$ cat src/rtl/lcd_reset_seq_pkg.sv
// Shared ILI9341 definitions: pin levels, reset-sequencer state encoding, SWRESET opcode.
// Used by lcd_reset_seq (soft reset enabled by LCD_RESET_SEQ_SOFT_RESET_EN) and the init controller.
package pkg_ili9341;

  localparam logic HIGH = 1'b1;
  localparam logic LOW  = 1'b0;
  localparam logic ON   = 1'b1;
  localparam logic OFF  = 1'b0;

  localparam logic [7:0] CMD_SWRESET_DEF = 8'h01;

  typedef enum logic [2:0] {
    ST_IDLE      = 3'd0,
    ST_PRE       = 3'd1,
    ST_PULSE     = 3'd2,
    ST_WAIT      = 3'd3,
    ST_SOFT_REQ  = 3'd4,
    ST_SOFT_WAIT = 3'd5,
    ST_DONE      = 3'd6
  } rst_seq_state_e;

  function automatic int unsigned max2(input int unsigned a, input int unsigned b);
    return (a > b) ? a : b;
  endfunction

endpackage

$ cat src/rtl/lcd_reset_seq_timer.sv
// seq_timer: loadable down-counter that stops at zero; shared by reset and init delay states.
module seq_timer #(
  parameter int CNT_W = 8
) (
  input  logic             clk,
  input  logic             rst_n,
  input  logic             i_load,
  input  logic [CNT_W-1:0] i_load_val,
  output logic             o_zero
);

  logic [CNT_W-1:0] r_cnt;

  always_ff @(posedge clk or negedge rst_n) begin
    if (!rst_n) begin
      r_cnt <= '0;
    end else if (i_load) begin
      r_cnt <= i_load_val;
    end else if (r_cnt != '0) begin
      r_cnt <= r_cnt - 1'b1;
    end
  end

  assign o_zero = (r_cnt == '0);

endmodule

$ cat src/rtl/lcd_reset_seq.sv
// ILI9341 power-on reset sequencer: RESX pre-hold, low pulse, recovery, done strobe.
// Define LCD_RESET_SEQ_SOFT_RESET_EN to follow recovery with a SWRESET command handshake.
module lcd_reset_seq
  import pkg_ili9341::*;
#(
  parameter int unsigned PRE_CYC       = 1_000,
  parameter int unsigned PULSE_CYC     = 1_000,
  parameter int unsigned WAIT_CYC      = 12_000_000,
  parameter int unsigned SOFT_WAIT_CYC = 500_000,
  parameter logic [7:0]  CMD_SWRESET   = CMD_SWRESET_DEF
) (
  input  logic       clk,
  input  logic       rst,
  input  logic       i_start,
  input  logic       i_abort,
  output logic       o_busy,
  output logic       o_done,
  output logic       o_resx,
  output logic       o_cmd_valid,
  output logic [7:0] o_cmd_data,
  input  logic       i_cmd_ready
);

  localparam int unsigned MAX_CYC = max2(max2(PRE_CYC, PULSE_CYC), max2(WAIT_CYC, SOFT_WAIT_CYC));
  localparam int          CNT_W   = $clog2(MAX_CYC + 1);

  localparam logic [CNT_W-1:0] PRE_LD   = CNT_W'(PRE_CYC - 1);
  localparam logic [CNT_W-1:0] PULSE_LD = CNT_W'(PULSE_CYC - 1);
  localparam logic [CNT_W-1:0] WAIT_LD  = CNT_W'(WAIT_CYC - 1);

  rst_seq_state_e   r_state;
  rst_seq_state_e   w_nxt;
  logic [CNT_W-1:0] w_ld_val;
  logic             w_load;
  logic             w_zero;
  logic             r_busy;
  logic             r_done;
  logic             r_resx;

  // Every state change reloads the counter, so untimed states always see it at 0.
  seq_timer #(.CNT_W(CNT_W)) u_timer (
    .clk        (clk),
    .rst_n      (rst),
    .i_load     (w_load),
    .i_load_val (w_ld_val),
    .o_zero     (w_zero)
  );

  always_comb begin
    w_nxt    = r_state;
    w_ld_val = '0;
    case (r_state)
      ST_IDLE:      if (i_start && !i_abort) w_nxt = ST_PRE;
      ST_PRE:       if (w_zero) w_nxt = ST_PULSE;
      ST_PULSE:     if (w_zero) w_nxt = ST_WAIT;
`ifdef LCD_RESET_SEQ_SOFT_RESET_EN
      ST_WAIT:      if (w_zero) w_nxt = ST_SOFT_REQ;
      ST_SOFT_REQ:  if (i_cmd_ready) w_nxt = ST_SOFT_WAIT;
      ST_SOFT_WAIT: if (w_zero) w_nxt = ST_DONE;
`else
      ST_WAIT:      if (w_zero) w_nxt = ST_DONE;
`endif
      ST_DONE:      w_nxt = ST_IDLE;
      default:      w_nxt = ST_IDLE;
    endcase
    if (i_abort && (r_state != ST_IDLE)) w_nxt = ST_IDLE;

    case (w_nxt)
      ST_PRE:       w_ld_val = PRE_LD;
      ST_PULSE:     w_ld_val = PULSE_LD;
      ST_WAIT:      w_ld_val = WAIT_LD;
`ifdef LCD_RESET_SEQ_SOFT_RESET_EN
      ST_SOFT_WAIT: w_ld_val = CNT_W'(SOFT_WAIT_CYC - 1);
`endif
      default:      w_ld_val = '0;
    endcase
  end

  assign w_load = (w_nxt != r_state);

`ifdef LCD_RESET_SEQ_SOFT_RESET_EN
  logic       r_cmd_valid;
  logic [7:0] r_cmd_data;

  always_ff @(posedge clk or negedge rst) begin
    if (!rst) begin
      r_cmd_valid <= OFF;
      r_cmd_data  <= '0;
    end else begin
      r_cmd_valid <= (w_nxt == ST_SOFT_REQ);
      r_cmd_data  <= (w_nxt == ST_SOFT_REQ) ? CMD_SWRESET : 8'h00;
    end
  end

  assign o_cmd_valid = r_cmd_valid;
  assign o_cmd_data  = r_cmd_data;
`else
  logic w_unused;
  assign w_unused    = &{1'b0, i_cmd_ready, CMD_SWRESET};
  assign o_cmd_valid = OFF;
  assign o_cmd_data  = 8'h00;
`endif

  // Outputs are registered from the next state so they match a decode of r_state.
  always_ff @(posedge clk or negedge rst) begin
    if (!rst) begin
      r_state <= ST_IDLE;
      r_resx  <= HIGH;
      r_busy  <= OFF;
      r_done  <= OFF;
    end else begin
      r_state <= w_nxt;
      r_resx  <= (w_nxt == ST_PULSE) ? LOW : HIGH;
      r_busy  <= (w_nxt != ST_IDLE);
      r_done  <= (w_nxt == ST_DONE);
    end
  end

  assign o_resx = r_resx;
  assign o_busy = r_busy;
  assign o_done = r_done;

endmodule
$ cat config.mk
export PLATFORM = ihp-sg13g2
export DESIGN_NAME = lcd_reset_seq
export DESIGN_NICKNAME = d
export VERILOG_FILES = /design/src/rtl/lcd_reset_seq_pkg.sv /design/src/rtl/lcd_reset_seq_timer.sv /design/src/rtl/lcd_reset_seq.sv
export SDC_FILE = /design/constraint.sdc
export NUM_CORES = 1
export LEC_CHECK = 0
export ABC_AREA = 0
export CAP_MARGIN = 20
export CORE_MARGIN = 20
export CORE_UTILIZATION = 45
export DETAILED_ROUTE_END_ITERATION = 12
export DONT_BUFFER_PORTS = 1
export PLACE_DENSITY = 0.58
export SYNTH_ARGS = -nofsm -noshare
export SYNTH_HDL_FRONTEND = slang
export SYNTH_HIERARCHICAL = 1
export SYNTH_SLANG_ARGS = --single-unit
$ cat constraint.sdc
create_clock -name clk -period 2.75 [get_ports clk]
set_input_delay 0.275 -clock clk [delete_from_list [all_inputs] [get_ports clk]]
set_output_delay 0.275 -clock clk [all_outputs]
set_load 0.1 [all_outputs]
After elaboration in Yosys (flattened, before gate mapping)
Cells that the tools add are included.
- register bits after elaboration: 30
- bits of input ports: 5
- output and inout port bits: 12
- $add $sub $neg: 1
- equal/unequal tests: 8
- muxes and demuxes: 10
- reductions and logical operators: 10
- operators with widths (kind ; count):
    $mux 24 ; 2
    $pmux 24 s2 ; 1
    $logic_not 24->1 ; 1
    $reduce_bool 24->1 ; 1
    $sub 24x1->24 const B ; 1
    $mux 3 ; 5
    $eq 3x2->1 const B ; 4
    $pmux 3 s4 ; 1
    $eq 3x1->1 const B ; 2
    $reduce_bool 3->1 ; 2
    $eq 3x3->1 const B ; 1
    $logic_not 3->1 ; 1
    $ne 3x3->1 ; 1
    $logic_and 1x1->1 ; 2
    $reduce_bool 2->1 ; 1
    $reduce_or 2->1 ; 1
    $logic_not 1->1 ; 1
    $mux 1 ; 1

Longest topological paths before layout
Gate-level depths: netlist of the first run.
- depth after elaboration: 9
- gate-level depth with buffers: 10
- depth with buffers taken out: 8

Hierarchy
The synthesis of the first run kept the hierarchy.
- by module, submodules not included (module ; instances ; cells an instance ; area an instance (um2)):
    seq_timer ; 1 ; 152 ; 2471.1
    lcd_reset_seq ; 1 ; 41 ; 567.9

Worst setup path before layout of the first run
No wires, ideal clock.
- kind: reg-to-reg
- from: register u_timer.r_cnt[11]
- to: register u_timer.r_cnt[14]
- library setup time: 0.138 ns
- arrival: 1.790 ns
- path slack: 0.822 ns
- stages on the path, launching flop included: 10
- path buffers: 2
- cell sequence: dfrbpq_1 -> nor4_2 -> nand4_1 -> nor4_2 -> or3_1 -> a21o_1 -> buf_1 -> buf_1 -> nor2_1 -> a221oi_1
- word-level cells in the longest chain between the ends: 6
- ends and longest elaborated chain (element ; RTL line ; text):
    from (decl) ; lcd_reset_seq_timer.sv:12 ; logic [CNT_W-1:0] r_cnt;
    from (signal assigned) ; lcd_reset_seq_timer.sv:18 ; r_cnt <= i_load_val;
    from (signal assigned) ; lcd_reset_seq_timer.sv:20 ; r_cnt <= r_cnt - 1'b1;
    $logic_not 24->1 (*) ; lcd_reset_seq_timer.sv:24 ; assign o_zero = (r_cnt == '0);
    via w_zero ; lcd_reset_seq.sv:35 ; logic w_zero;
    $mux 3, on equally long branches ; lcd_reset_seq.sv:61, lcd_reset_seq.sv:54, lcd_reset_seq.sv:55 ;
    $pmux 3 s4 (*) ; lcd_reset_seq.sv:52 ; case (r_state)
    $mux 3 (*) ; lcd_reset_seq.sv:66 ; if (i_abort && (r_state != ST_IDLE)) w_nxt = ST_IDLE;
    $ne 3x3->1 (*) ; lcd_reset_seq.sv:79 ; assign w_load = (w_nxt != r_state);
    via w_load ; lcd_reset_seq.sv:34 ; logic w_load;
    $mux 24 or $reduce_bool 2->1 (tied branches) ; n/a ;
The timed path passes the listed nets; every way through them passes the cells marked *. The select of a mux whose other input is x is not followed.
A chain may end at the register's enable or synchronous reset.

Worst setup path after layout of the first run
Ends and elaborated chain as after synthesis.

==> flow_results.org, run 1 <==
** Floorplanning
- Horizontal die dimension :: 122 um
- Die Y-Extent :: 122 um
- Tap Count :: 0
- Pin placement for this block handled 17 I/O pins.
- Row generation in the floorplan step produced 21 rows.
- After floorplanning, the core was sized to cover 0.00648 sq mm.
- The die covers approximately 0.015 sq mm.
- Initial core utilization :: 46.9%

** Timing
- Setup repair after global routing missed its margin :: no
- The max-fanout violation count is 0.
- For this run, the top clock speed supported by timing is 487 MHz.
- Post-layout worst setup margin :: about 0.70 ns
- Number of pins exceeding their max-slew limit in the final report :: 0
- In this run the tightest slew margin relative to its limit is 81.0%.
- The final count of hold timing violations came to 0.
- Ratio of final minimum period to clock period :: between 70 and 80%
- For the pin with the worst max-slew slack, the measured transition is approximately 0.48 ns.
- Total negative slack for setup checks :: 0 ns
- Subtracting the final worst setup slack from the clock period gives between 2 and 2.5 ns.
- Setup violations remaining at the end of the flow were counted as 0.
- Across the routed clock network, the largest skew measured is roughly 0.0049 ns.

** Synthesis
- Number of warnings issued by yosys :: 4
- By area, the combinational part of the netlist is dominated by simple AND/OR/NAND/NOR gates.
- The cell count after synthesis came out at 193.
- Number of distinct standard cells referenced by the synthesized netlist :: 30
- Among all flip-flop cells after synthesis, the most frequent one is dfrbpq_1.
- In this run the cell area of the synthesized design comes to slightly above 0.003 sq mm.
- After synthesis, the cell types taking the most area are dfrbpq_1 (47%), o21ai_1 (6.3%), nand2_1 (4.8%), nor3_1 (4.2%), nor2_1 (4.1%).
- Share of cell area taken by muxes after synthesis :: between 1.5 and 2%
- After synthesis, flip-flops and latches occupy 46.7% of the total area.
- Summing the areas of all xor and xnor instances in the mapped netlist gives 6.21% of the synthesized area.
- The synthesized netlist devotes 13.1% of its cell area to compound gates.
- The synthesized netlist devotes a little over a quarter of its cell area to simple gates.
- Flop and latch count out of synthesis :: 29
- Library cell with the largest summed area after synthesis :: dfrbpq_1
- A synthesized cell averages around 16 sq um.
- The share of synthesized area in the top cell type comes to a little under half.

** Routing
- The routed layout has around 1300 vias.
- Wire length per cell :: around 23 um
- Before antenna repair, the detailed router went through 4 iterations.
- Dividing the detail-routed via count by the number of cells gives between 6 and 7.
- Starting DRT DRC Count :: 64
- Detailed-route DRC error count :: 0
- Post-detailed-route count of antenna-violating nets :: 0
- Summed over all layers, the routed wires come to ~5.0 mm.

** Setup path
- Cells traversed along the worst timing path :: nor4_2, nand4_1, nor4_2, or3_1, a21o_1, buf_1, buf_1, nor2_1, a221oi_1
- Cell family with the largest share of critical-path delay :: simple AND/OR/NAND/NOR gates
- In this run the number of cells on the critical path is 9.
- For this run, the slowest stage of the critical path takes 0.31 ns.
- Worst path slowest cell :: nand4_1
- CP arrival :: 2.12 ns
- The worst setup path is launched from a flip-flop.
- Top fanout value on the critical path :: 8
- Together, buffers and inverters on the worst path number 2.
- Start-to-end type of the worst setup path :: flip-flop to flip-flop
- The worst setup path is captured at a flip-flop.
- For the worst setup path, the data required time is 2.82 ns.
- Worst-case reg-to-reg path depth :: 9

** CTS
- The later pin in the worst-skew pair is clocked with a latency of approximately 0.22 ns.
- Once the clock tree was built, the setup fixing pass inserted 0 buffers.
- The clock passes through at most 2 buffers.
- Maximum level of the CTS H-tree :: 3
- After clock tree synthesis, the flow added hold-fix buffers numbering 0.
- The tree is rooted in a buf_4.
- Number of buffers inserted during clock tree synthesis :: 9
- Clock Pin Slew Worst Setup and Hold Paths :: 0.04 ns
- Once the clock tree was built, the resizer swapped 0 gates to a different size.
- The clock net in this run drives a total of 29 sinks.
- TritonCTS clock tree :: built

** Power
- Combinational cells account for approximately 18% of the total power.
- The analysis attributes to net switching a power of between 0.0002 and 0.0003 W.
- Summed over all cells, the static leakage comes to 216 nW.
- Power Internal :: approximately 0.00089 W
- Per report_power, the sequential group accounts for between 60% and 70% of the total.
- The worst-case IR drop observed on VDD is approximately 6.6 mV.
- Of the total power, the share spent switching nets is 24.4%.
- Of the total power, the clock network draws between 15 and 20%.
- Power density over cell area :: between 300 and 400 mW/mm^2

** GRT
- Total global routing track utilization :: approximately 5.1%
- Global route overflow :: 0
- The initial antenna violation count came to 0.
- Vias in the first global route :: 1344
- Pin count of the biggest net entering global routing :: 30
- Global-route wire length before repair :: a little over 8 mm

** Placement
- RD Place Congestion :: just over 0.5
- Count of buffers inserted at the top-level ports :: 0
- Post-detail-place hpwl :: about 3.6 mm
- Worst setup slack before clock tree synthesis :: between 0.7 and 0.8 ns
- In this run, placement finished with an instance count of between 150 and 200.

** Worst hold path
- Worst min path class :: input port to asynchronous set/reset pin

** Finish
- At the end of the flow, the number of nets in the layout was approximately 220.
- In the final layout, the share of cells above drive strength 1 is under 10%.
- The area growth from synthesis to layout is 5.49%.
- The number of antenna diodes in the final layout is 0.
- Counting the fill cells in the layout gives 381.
- The finished layout holds between 200 and 250 standard cells, fillers aside.

** Run
- Total of max-cap violations :: 0

** Status
- The flow ran to the end, and the final reports show no timing, DRC or antenna violations.
cells in the mapped netlist (all sizes together), types with 6 or more instances:
master,instances
buf,17
nor4,10
or2,7
a21o,8
dfrbpq,29
o21ai,21
xnor2,8
nor2,17
nor3,14
nand2,21
a21oi,6
nor2b,6
per-stage QoR:
stage | utilization (%) | instance area [sq um] | hold slack (ns) | total power, W
after global routing | 49.5 | 3210 | 0.141 | 0.00123
after detailed placement | 47.2 | 3060 | 0.301 | 0.000949
after global placement | 47.2 | 3060 | 0.290 | 0.000944
final | 49.5 | 3210 | 0.154 | 0.00118
after CTS | 49.5 | 3210 | 0.154 | 0.00118
after floorplan | - | 3140 | 0.278 | 0.000916
flip-flops by register name, indices dropped and copies added (netlist names):
signal / count
o_done: 1
o_busy: 1
u_timer/r_cnt: 24
o_resx: 1
r_state: 2
power groups by stage:
stage | Sequential, W | Clock (W) | Combinational [W]
6_report | 0.000732 | 0.000230 | 0.000215
5_1_grt | 0.000741 | 0.000254 | 0.000237
4_1_cts | 0.000732 | 0.000236 | 0.000213
3_5_place_dp | 0.000738 | 0 | 0.000211
3_3_place_gp | 0.000735 | 0 | 0.000209
2_1_floorplan | 0.000724 | 0 | 0.000192
area by class of cell:
class	count	area, sq um	share of cell area, %
multi-input combinational	141	1440	44.8
sequential	29	1420	44.3
clock buffer	9	131	4.07
tie	15	109	3.40
timing repair buffer	9	65.3	2.04
inverter	5	27.2	0.849
clock inverter	3	16.3	0.509
path summary, 6_finish.rpt:
check | start | endpoint | slack [ns]
max | u_timer/r_cnt[11] | u_timer/r_cnt[14] | 0.70
min | rst | u_timer/r_cnt[22] | 0.15
max reg2reg | u_timer/r_cnt[11] | u_timer/r_cnt[14] | 0.70
min reg2reg | u_timer/r_cnt[19] | u_timer/r_cnt[19] | 0.31
max in group asynchronous | rst | o_busy | 2.57
min in group clk | i_start | o_busy | 0.22
placed cells by master, fill, tap and decap left out, types with 2 or more instances in the layout:
master	synthesis	layout
mux2_1	3	3
dfrbpq_1	29	29
nand3_1	4	4
nor2b_1	6	6
o21ai_1	21	21
a221oi_1	2	2
xnor2_1	8	8
xor2_1	5	5
tielo	1	15
nor3_1	14	14
nor4_2	4	4
a21oi_1	6	6
or3_1	2	2
a21o_1	8	8
nand2_1	20	20
nor4_1	6	6
or2_1	6	6
buf_1	15	9
a22oi_1	2	2
inv_1	5	8
nor2_1	17	17
buf_4	1	9
layer usage:
metal,up-vias,GRT usage [%],routed length (um)
Metal1,701,-,-
Metal2,609,12.2,2540
Metal3,21,8.66,2320
Metal4,0,0,95
Metal5,-,0,0
cells by family (layout without fill, tap and decap cells):
family                    after synthesis  count (layout)
other                                   1              15
and+or+nand+nor                        86              86
DFF                                    29              29
AOI/OAI and AO/OA                      39              39
xor gates and xnor gates               13              13
muxes                                   3               3
buffers and inverters                  22              26
No activity file was read; power rests on OpenSTA's default activity.
==> run 2, diff against run 1 <==
--- a/config.mk
+++ b/config.mk
@@ -5,7 +5,7 @@
 export SDC_FILE = /design/constraint.sdc
 export NUM_CORES = 1
 export LEC_CHECK = 0
-export ABC_AREA = 0
+export ABC_AREA = 1
 export CAP_MARGIN = 20
 export CORE_MARGIN = 20
 export CORE_UTILIZATION = 45
==> constraint.sdc (replaced) <==
create_clock -name clk -period 2.2 [get_ports clk]
set_input_delay 0.22 -clock clk [delete_from_list [all_inputs] [get_ports clk]]
set_output_delay 0.22 -clock clk [all_outputs]
set_load 0.1 [all_outputs]
==> run 2 against run 1 <==
The run now ends with setup timing unresolved. Critical endpoint is now u_timer/r_cnt[2]. Final cell count is 38% higher. Die area increased by 0.12%. Highest routed layer unchanged. Largest power group unchanged. Sequential share of layout area decreased by 6.6 points.
==> flow_results.org, run 2 <==
** Status
- The flow ran to the end, but the final reports show violations.
- The checks that failed: setup timing.

** CTS
- The number of buffers added by the clock tree synthesis step came to 9 (unchanged).
- Clock Pin Slew Worst Setup and Hold Paths :: 0.04 ns (about the same)
- CTS placed an instance of buf_4 at the clock tree root.
- Clock net sink count :: 29 (unchanged)
- Maximum level of the CTS H-tree :: 3 (unchanged)
- The number of buffers on the longest clock path was 2 (unchanged).
- TritonCTS clock tree :: built
- Hold bufs inserted after CTS :: 0 (unchanged)
- Later-pin clock latency in the skew report :: 0.22 ns (about the same)

** Timing
- Post-layout worst setup margin :: -0.191 ns (-0.887 ns)
- The achievable clock frequency was 418 MHz (-14%).
- The transition time at the pin with the least slew margin was 0.423 ns (-0.0534 ns).
- Ratio of final minimum period to clock period :: 109% (+34 points)
- Setup repair after global routing missed its margin :: yes
- Hold violation count in the final report :: 0 (unchanged)
- Time the final worst path needs with I/O delays and setup :: 2.39 ns (+0.337 ns)
- Hold slack final :: 0.0967 ns (-0.0576 ns)
- Number of pins exceeding their max-slew limit in the final report :: 0 (unchanged)
- Skew final :: 0.00468 ns (-0.000179 ns)
- Relative slew slack :: 83.1% (+2.1 points)
- Number of setup violations in the final report :: 24 (+24)
- Number of max-fanout violations in the final report :: 0 (unchanged)

** Synthesis
- Yosys attributes the largest share of cell area to dfrbpq_1 (47%), nand2_1 (13%), o21ai_1 (6.3%), inv_1 (4.8%), nor2_1 (3.6%).
- The fraction of post-synthesis cell area in the top cell type by area came to 46.7% (-0.085 points).
- The number of warning messages in the yosys log came to 4 (unchanged).
- Flip-flop cell with the highest count after synthesis :: dfrbpq_1
- Share of synthesized area occupied by flip-flops and latches :: 46.7% (-0.085 points)
- The average footprint of a synthesized cell came to 13.8 sq um (-13%).
- The flop and latch count out of synthesis came to 29 (unchanged).
- The post-synth design cell area came to 0.00304 sq mm (+0.18%).
- The synthesized instance count is 221 (+15%).
- The number of unique standard cell types used by synthesis was 27 (-10%).
- Dominant cell by count in the synthesized netlist :: nand2_1
- The largest total area in the synthesized netlist belongs to dfrbpq_1.
- Commonest cells post-synth :: nand2_1 (54), dfrbpq_1 (29), inv_1 (27)

** Finish
- Area Overhead vs Synth :: 23.7%
- Most frequent cells in the layout :: nand2_1 (43), buf_1 (43), inv_1 (29), dfrbpq_1 (29), o21ai_1 (21)
- Layout net count :: 295 (+37%)
- Most flop-heavy register :: u_timer/r_cnt
- The ratio of cells with drive above 1 in the final layout is 19.2% (+12 points).
- The largest registers in the layout are u_timer/r_cnt (24), r_state (2).
- The total inserted antenna cells came to 0 (unchanged).
- The number of flip-flops under the largest register name was 24 (unchanged).
- The final cell count without fillers was 291 (+38%).
- The post-layout instance area was 0.00376 sq mm (+17%).
- Final core utilization :: 57.8% (+8.3 points)

** Routing
- The number of DRC markers after the initial detailed-route iteration is 60 (-6.3%).
- Drt pass-1 iters :: 4 (unchanged)
- The via density per instance came to 5.26 (-17%).
- The overall via count from detail_route is 1530 (+15%).
- The DRC violations left was 0 (unchanged).
- The average wire per cell in the routed design came to 18.5 um (-21%).
- The routed wire length came to 5.38 mm (+8.7%).
- The post-detailed-route count of antenna-violating nets came to 0 (unchanged).

** GRT
- Pin count of the biggest net entering global routing :: 30 (unchanged)
- Global route overflow :: 0 (unchanged)
- The initial antenna violation count was 0 (unchanged).
- Vias in the first global route :: 1579 (+17%)
- Total global routing track utilization :: 5.58% (+0.46 points)
- Global-route wire length before repair :: 8.99 mm (+11%)

** Placement
- Count of buffers inserted at the top-level ports :: 0 (unchanged)
- Dpl cells :: 259 (+30%)
- RD Place Congestion :: 0.503 (-1.9%)
- Dpl cell area :: 0.00334 sq mm (+9.1%)
- Post-detail-place hpwl :: 3.81 mm (+6.1%)

** Floorplanning
- Horizontal die dimension :: 122 um (about the same)
- Standard-cell row count :: 21 (unchanged)
- The tap cell count was 0 (unchanged).
- Initial core utilization :: 46.7% (-0.19 points)
- Die Y-Extent :: 122 um (about the same)
- The number of placed I/O pins is 17 (unchanged).
- Placeable core region :: 0.00652 sq mm (+0.59%)
- The die area came to 0.0149 sq mm (+0.12%).

** Setup path
- Worst path slowest cell :: dfrbpq_1
- The worst setup path is launched from a flip-flop.
- The worst setup path is of the flip-flop to flip-flop kind.
- Cell family with the largest share of critical-path delay :: simple AND/OR/NAND/NOR gates
- Cells traversed along the worst timing path :: nor2_2, nand4_1, nor3_2, nand4_1, nor3_2, nand4_1, nor3_2, nand4_1, nor2_2, xor2_1, nand2_1, nand2_2, nand2_2, nand2_2, nand3_1, buf_2, nor2_2, buf_2, nand2_2, nand2_2
- Among the stages of the critical path, the cell type that occurs most often is nand2_2.
- The flop-to-flop setup slack is -0.19 ns (-0.89 ns).
- The endpoint identified for the worst register-to-register timing path is u_timer/r_cnt[2].
- The critical path arrival was 2.49 ns (+0.37 ns).
- The startpoint identified for the worst register-to-register timing path is u_timer/r_cnt[0].
- The depth of the worst register-to-register path came to 20 (+11).
- The delay of the slowest critical-path stage came to 0.18 ns (-0.13 ns).
- The maximum net fanout on the critical path is 4 (-4).
- Sort of element at the end of the critical path :: flip-flop
- Buf/Inv on CP :: 2 (unchanged)
- The worst path required time is 2.30 ns (-0.52 ns).

** Worst hold path
- The tightest min-delay check is of the input port to asynchronous set/reset pin type.

** Power
- The total power of the final layout came to 0.00174 W (+47%).
- The leakage power total is 186 nW (-14%).
- The power per standard cell area is 461 mW/mm^2 (+26%).
- Peak supply drop :: 5.51 mV (-17%)

** Run
- Total of max-cap violations :: 0 (unchanged)
## run 2: cell count changes in the layout (fill, tap and decap cells not counted), moves of 6 or more
cell / previous run / this run
buf_1: 9 / 43
nor3_1: 14 / 2
buf_2: 0 / 8
nor2_2: 0 / 6
nand2_1: 20 / 43
nand2_2: 1 / 15
or2_1: 6 / 0
nor4_1: 6 / 0
inv_1: 8 / 29
## run 2: final cells by class
cell class / count / area (sq um)
clock buffer: 9 / 131
fill: 389 / 2750
inverter: 28 / 156
sequential: 29 / 1420
clock inverter: 3 / 16.3
multi-input combinational: 149 / 1400
timing repair buffer: 58 / 532
tie: 15 / 109
## run 2: worst max-delay path by stage
stage	start	endpoint	slack, ns	depth (start not counted)
2_1_floorplan	u_timer/r_cnt[0]	u_timer/r_cnt[12]	-0.49	20
4_1_cts	u_timer/r_cnt[0]	u_timer/r_cnt[19]	-0.19	19
5_1_grt	u_timer/r_cnt[0]	u_timer/r_cnt[2]	-0.40	20
6_report	u_timer/r_cnt[0]	u_timer/r_cnt[2]	-0.19	20
3_5_place_dp	u_timer/r_cnt[0]	u_timer/r_cnt[18]	-0.21	20
3_3_place_gp	u_timer/r_cnt[0]	u_timer/r_cnt[12]	-0.12	20
## run 2: stage by stage
stage / setup TNS [ns] / setup WS, ns
finish: -3.85 / -0.191
floorplan: -11.34 / -0.491
detailed placement: -3.86 / -0.210
global placement: -2.04 / -0.116
CTS: -3.77 / -0.185
global route: -8.98 / -0.395
## run 2: cell families (layout without fill, tap and decap cells)
group,after synthesis,in the layout,share of synthesized area [%]
AO/OA/AOI/OAI,33,33,10.5
flip-flops,29,29,46.7
XOR/XNOR,7,7,3.34
AND/OR/NAND/NOR,109,109,30.3
buffers and inverters,42,98,9.00
other,1,15,0.238
## run 2: metal layers
metal / wire [um] / GRT usage, %
Metal5: 0 / 0
Metal4: 92 / 0.0325
Metal3: 2260 / 8.32
Metal2: 3030 / 14.7
## run 2: timing repair
item                                   CTS  global route
setup endpoints to repair               24            26
pin swaps                                9             3
setup buffers                           30             1
endpoints found under the hold margin    0             0
gates resized for setup                 18             7
## run 2: where the power goes
part           total (W)  switching [W]  internal [W]
Clock           0.000280       0.000127      0.000153
Combinational   0.000480       0.000265      0.000214
Sequential      0.000976      0.0000573      0.000919
Total            0.00174       0.000449       0.00129
==> run 3, diff against run 2 <==
==> constraint.sdc (replaced) <==
create_clock -name clk -period 2.43 [get_ports clk]
set_input_delay 0.243 -clock clk [delete_from_list [all_inputs] [get_ports clk]]
set_output_delay 0.243 -clock clk [all_outputs]
set_load 0.1 [all_outputs]
==> run 3 against run 2 <==
The flow now finishes without violations. Highest routed layer is now Metal5. Sequential power down 9.2%. Largest power group unchanged. Critical path depth unchanged. Clock power decreased by 11%.
==> flow_results.org, run 3 (synthesis results as in run 2) <==
** CTS
- TritonCTS built the clock tree.
- The number of buffers on the longest clock path is 2 (unchanged).
- The number of buffers added by the clock tree synthesis step was 9 (unchanged).
- Clock Pin Slew Worst Setup and Hold Paths :: 0.04 ns (about the same)
- The cell sitting at the root of the clock tree is a buf_4.
- The H-tree depth reported by CTS was 3 (unchanged).
- The CTS sink count came to 29 (unchanged).
- The source-to-sink clock delay at the later pin of the worst-skew pair was 0.21 ns (about the same).

** Worst hold path
- Worst min path class :: input port to asynchronous set/reset pin

** Setup path
- In this run the critical register-to-register path is captured at u_timer/r_cnt[18].
- Worst-case reg-to-reg path depth :: 20 (unchanged)
- The maximum net fanout on the critical path was 4 (unchanged).
- CP peak stage delay :: 0.19 ns (about the same)
- STA classifies the critical path startpoint as a flip-flop.
- For this design, the slowest cell found on the critical path is dfrbpq_2.
- Cells traversed along the worst timing path :: nor2_2, nand4_1, nor3_2, nand4_1, nor3_2, nand4_1, nor3_2, nand4_1, nor2_2, xor2_1, nand2_1, nand2_2, nand2_2, nand2_2, nand3_1, buf_2, nor2_2, buf_2, nand2_1, nand2_1
- By startpoint and endpoint, the worst setup path is classified as flip-flop to flip-flop.
- CP arrival :: 2.48 ns (about the same)
- The flop-to-flop setup slack is 0.05 ns (+0.24 ns).
- Sort of element at the end of the critical path :: flip-flop
- Critical path required time :: 2.53 ns (+0.23 ns)
- The cell that appears most often on the critical path is nand4_1.
- Reg2Reg Launch Point :: u_timer/r_cnt[0]

** Placement
- RD Place Congestion :: 0.508 (+1.0%)
- Dpl cells :: 243 (-6.2%)
- Post-detail-place hpwl :: 3.46 mm (-9.4%)
- Count of buffers inserted at the top-level ports :: 0 (unchanged)

** GRT
- The number of global-route vias before repair came to 1424 (-9.8%).
- The remaining global-route overflow was 0 (unchanged).
- Global-route wire length before repair :: 7.86 mm (-12%)
- The global-route total usage across every layer came to 4.88% (-0.70 points).
- The initial antenna violation count is 0 (unchanged).
- The largest net degree at the start of global routing came to 30 (unchanged).

** Power
- Power density over cell area :: 430 mW/mm^2 (-6.7%)
- Peak supply drop :: 1.92 mV (-65%)
- The leakage power total came to 196 nW (+5.4%).

** Finish
- The area occupied by multi-input gates came to 0.00141 sq mm (+0.78%).
- Filler cell count :: 386 (-0.77%)
- From synthesis to final layout, the design area changed by 19.0%.
- Post-layout instance count excluding filler cells :: 265 (-8.9%)
- Sequential cell area :: 0.00142 sq mm (+0.13%)
- Number of antenna repair diodes :: 0 (unchanged)
- Most common cell after layout, fill and taps aside :: nand2_1
- Share of final-layout standard cells stronger than drive strength 1 :: 21.5% (+2.3 points)
- Number of flip-flops under the largest register name :: 24 (unchanged)
- In the layout the commonest cells are nand2_1 (40), inv_1 (28), dfrbpq_1 (28).
- Most flop-heavy register :: u_timer/r_cnt
- Layout net count :: 269 (-8.8%)
- Largest registers :: u_timer/r_cnt (24), r_state (2)

** Routing
- Drt pass-1 iters :: 4 (unchanged)
- Wire length per cell :: 18.0 um (-2.4%)
- The via density per instance is 5.23 (-0.60%).
- The number of DRC markers after the initial detailed-route iteration is 48 (-20%).
- Post-detailed-route count of antenna-violating nets :: 0 (unchanged)
- The overall via count from detail_route was 1385 (-9.5%).
- Total routed wirelength :: 4.78 mm (-11%)
- The DRC violations left is 0 (unchanged).

** Floorplanning
- Die Y-Extent :: 122 um (unchanged)
- Die area :: 0.0149 sq mm (unchanged)
- The cell row count is 21 (unchanged).
- Tap Count :: 0 (unchanged)
- The area of the placeable core came to 0.00652 sq mm (unchanged).
- The initial core utilization came to 46.7% (unchanged).
- The die span in x is 122 um (unchanged).
- The number of placed I/O pins is 17 (unchanged).

** Timing
- The final count of hold timing violations came to 0 (unchanged).
- The clock period minus final worst setup slack was 2.38 ns (-0.00975 ns).
- The worst slew slack as a fraction of its limit is 79.9% (-3.2 points).
- The final period utilization is 98.0% (-11 points).
- The achievable clock frequency came to 420 MHz (+0.41%).
- Setup repair after global routing could not meet its margin everywhere.
- Number of setup violations in the final report :: 0 (-100%)
- Worst Max-Slew Pin Slew :: 0.503 ns (+0.0803 ns)
- Hold slack final :: 0.126 ns (+0.0295 ns)
- The max-slew violation total from the final report was 0 (unchanged).
- Skew final :: 0.00310 ns (-0.00158 ns)
- The max-fanout violation count was 0 (unchanged).

** Run
- Total of max-cap violations :: 0 (unchanged)

** Status
- Result of the run :: completed
[run 3: cell count changes in the layout (fill, tap and decap cells not counted), moves of 2 or more]
| cell | previous run | this run |
|---|---|---|
| buf_1 | 43 | 21 |
| buf_2 | 8 | 4 |
| buf_4 | 11 | 9 |
| nand2_1 | 43 | 40 |
| nand2_2 | 15 | 18 |
[run 3: final cells by class]
type | count | area share (%)
clock buffers | 9 | 3.61
inverters | 28 | 4.36
flip-flops and latches | 29 | 39.3
clock inverters | 3 | 0.451
tie cells | 15 | 3.00
repair buffers | 32 | 10.4
multi-input cells | 149 | 39.0
[run 3: critical path: cells and delay by family, from the launching register on]
family,cells,cell delay [ns]
buf+inv,2,0.25
simple gates,17,1.70
xor+xnor,1,0.12
flops,1,0.19
[run 3: worst max-delay path by stage]
stage | depth (start not counted) | to | startpoint
2_1_floorplan | 20 | u_timer/r_cnt[12] | u_timer/r_cnt[0]
3_5_place_dp | 19 | u_timer/r_cnt[1] | u_timer/r_cnt[0]
5_1_grt | 20 | u_timer/r_cnt[18] | u_timer/r_cnt[0]
4_1_cts | 19 | u_timer/r_cnt[1] | u_timer/r_cnt[0]
3_3_place_gp | 19 | u_timer/r_cnt[9] | u_timer/r_cnt[0]
6_report | 20 | u_timer/r_cnt[18] | u_timer/r_cnt[0]
[run 3: stage by stage]
stage	util, %	area [sq um]	TNS [ns]	power [W]	setup WS (ns)
after floorplan	-	3200	-5.53	0.00117	-0.261
after global placement	49.4	3220	0	0.00123	0.0179
after detailed placement	49.4	3220	0	0.00124	0.0126
after CTS	52.2	3400	0	0.00150	0.0103
after global routing	55.6	3620	-2.88	0.00165	-0.156
final	55.6	3620	0	0.00156	0.0487
[run 3: routing by layer]
layer   wire (um)  vias up  global-route usage [%]
Metal2       2510      580                    11.1
Metal5         31        -                       0
Metal1          -      785                       -
Metal4        100        2                  0.0325
Metal3       2140       18                    8.66
[run 3: power breakdown]
group | internal, W | switching, W
combinational | 0.000196 | 0.000228
clock | 0.000139 | 0.000110
sequential | 0.000833 | 0.0000526
total | 0.00117 | 0.000391
[run 3: what timing repair did]
action	CTS	global route
resized for setup	3	33
pin swaps	4	8
setup buffers	3	7
cloned	0	0
setup endpoints to repair	5	24
hold buffers	0	0
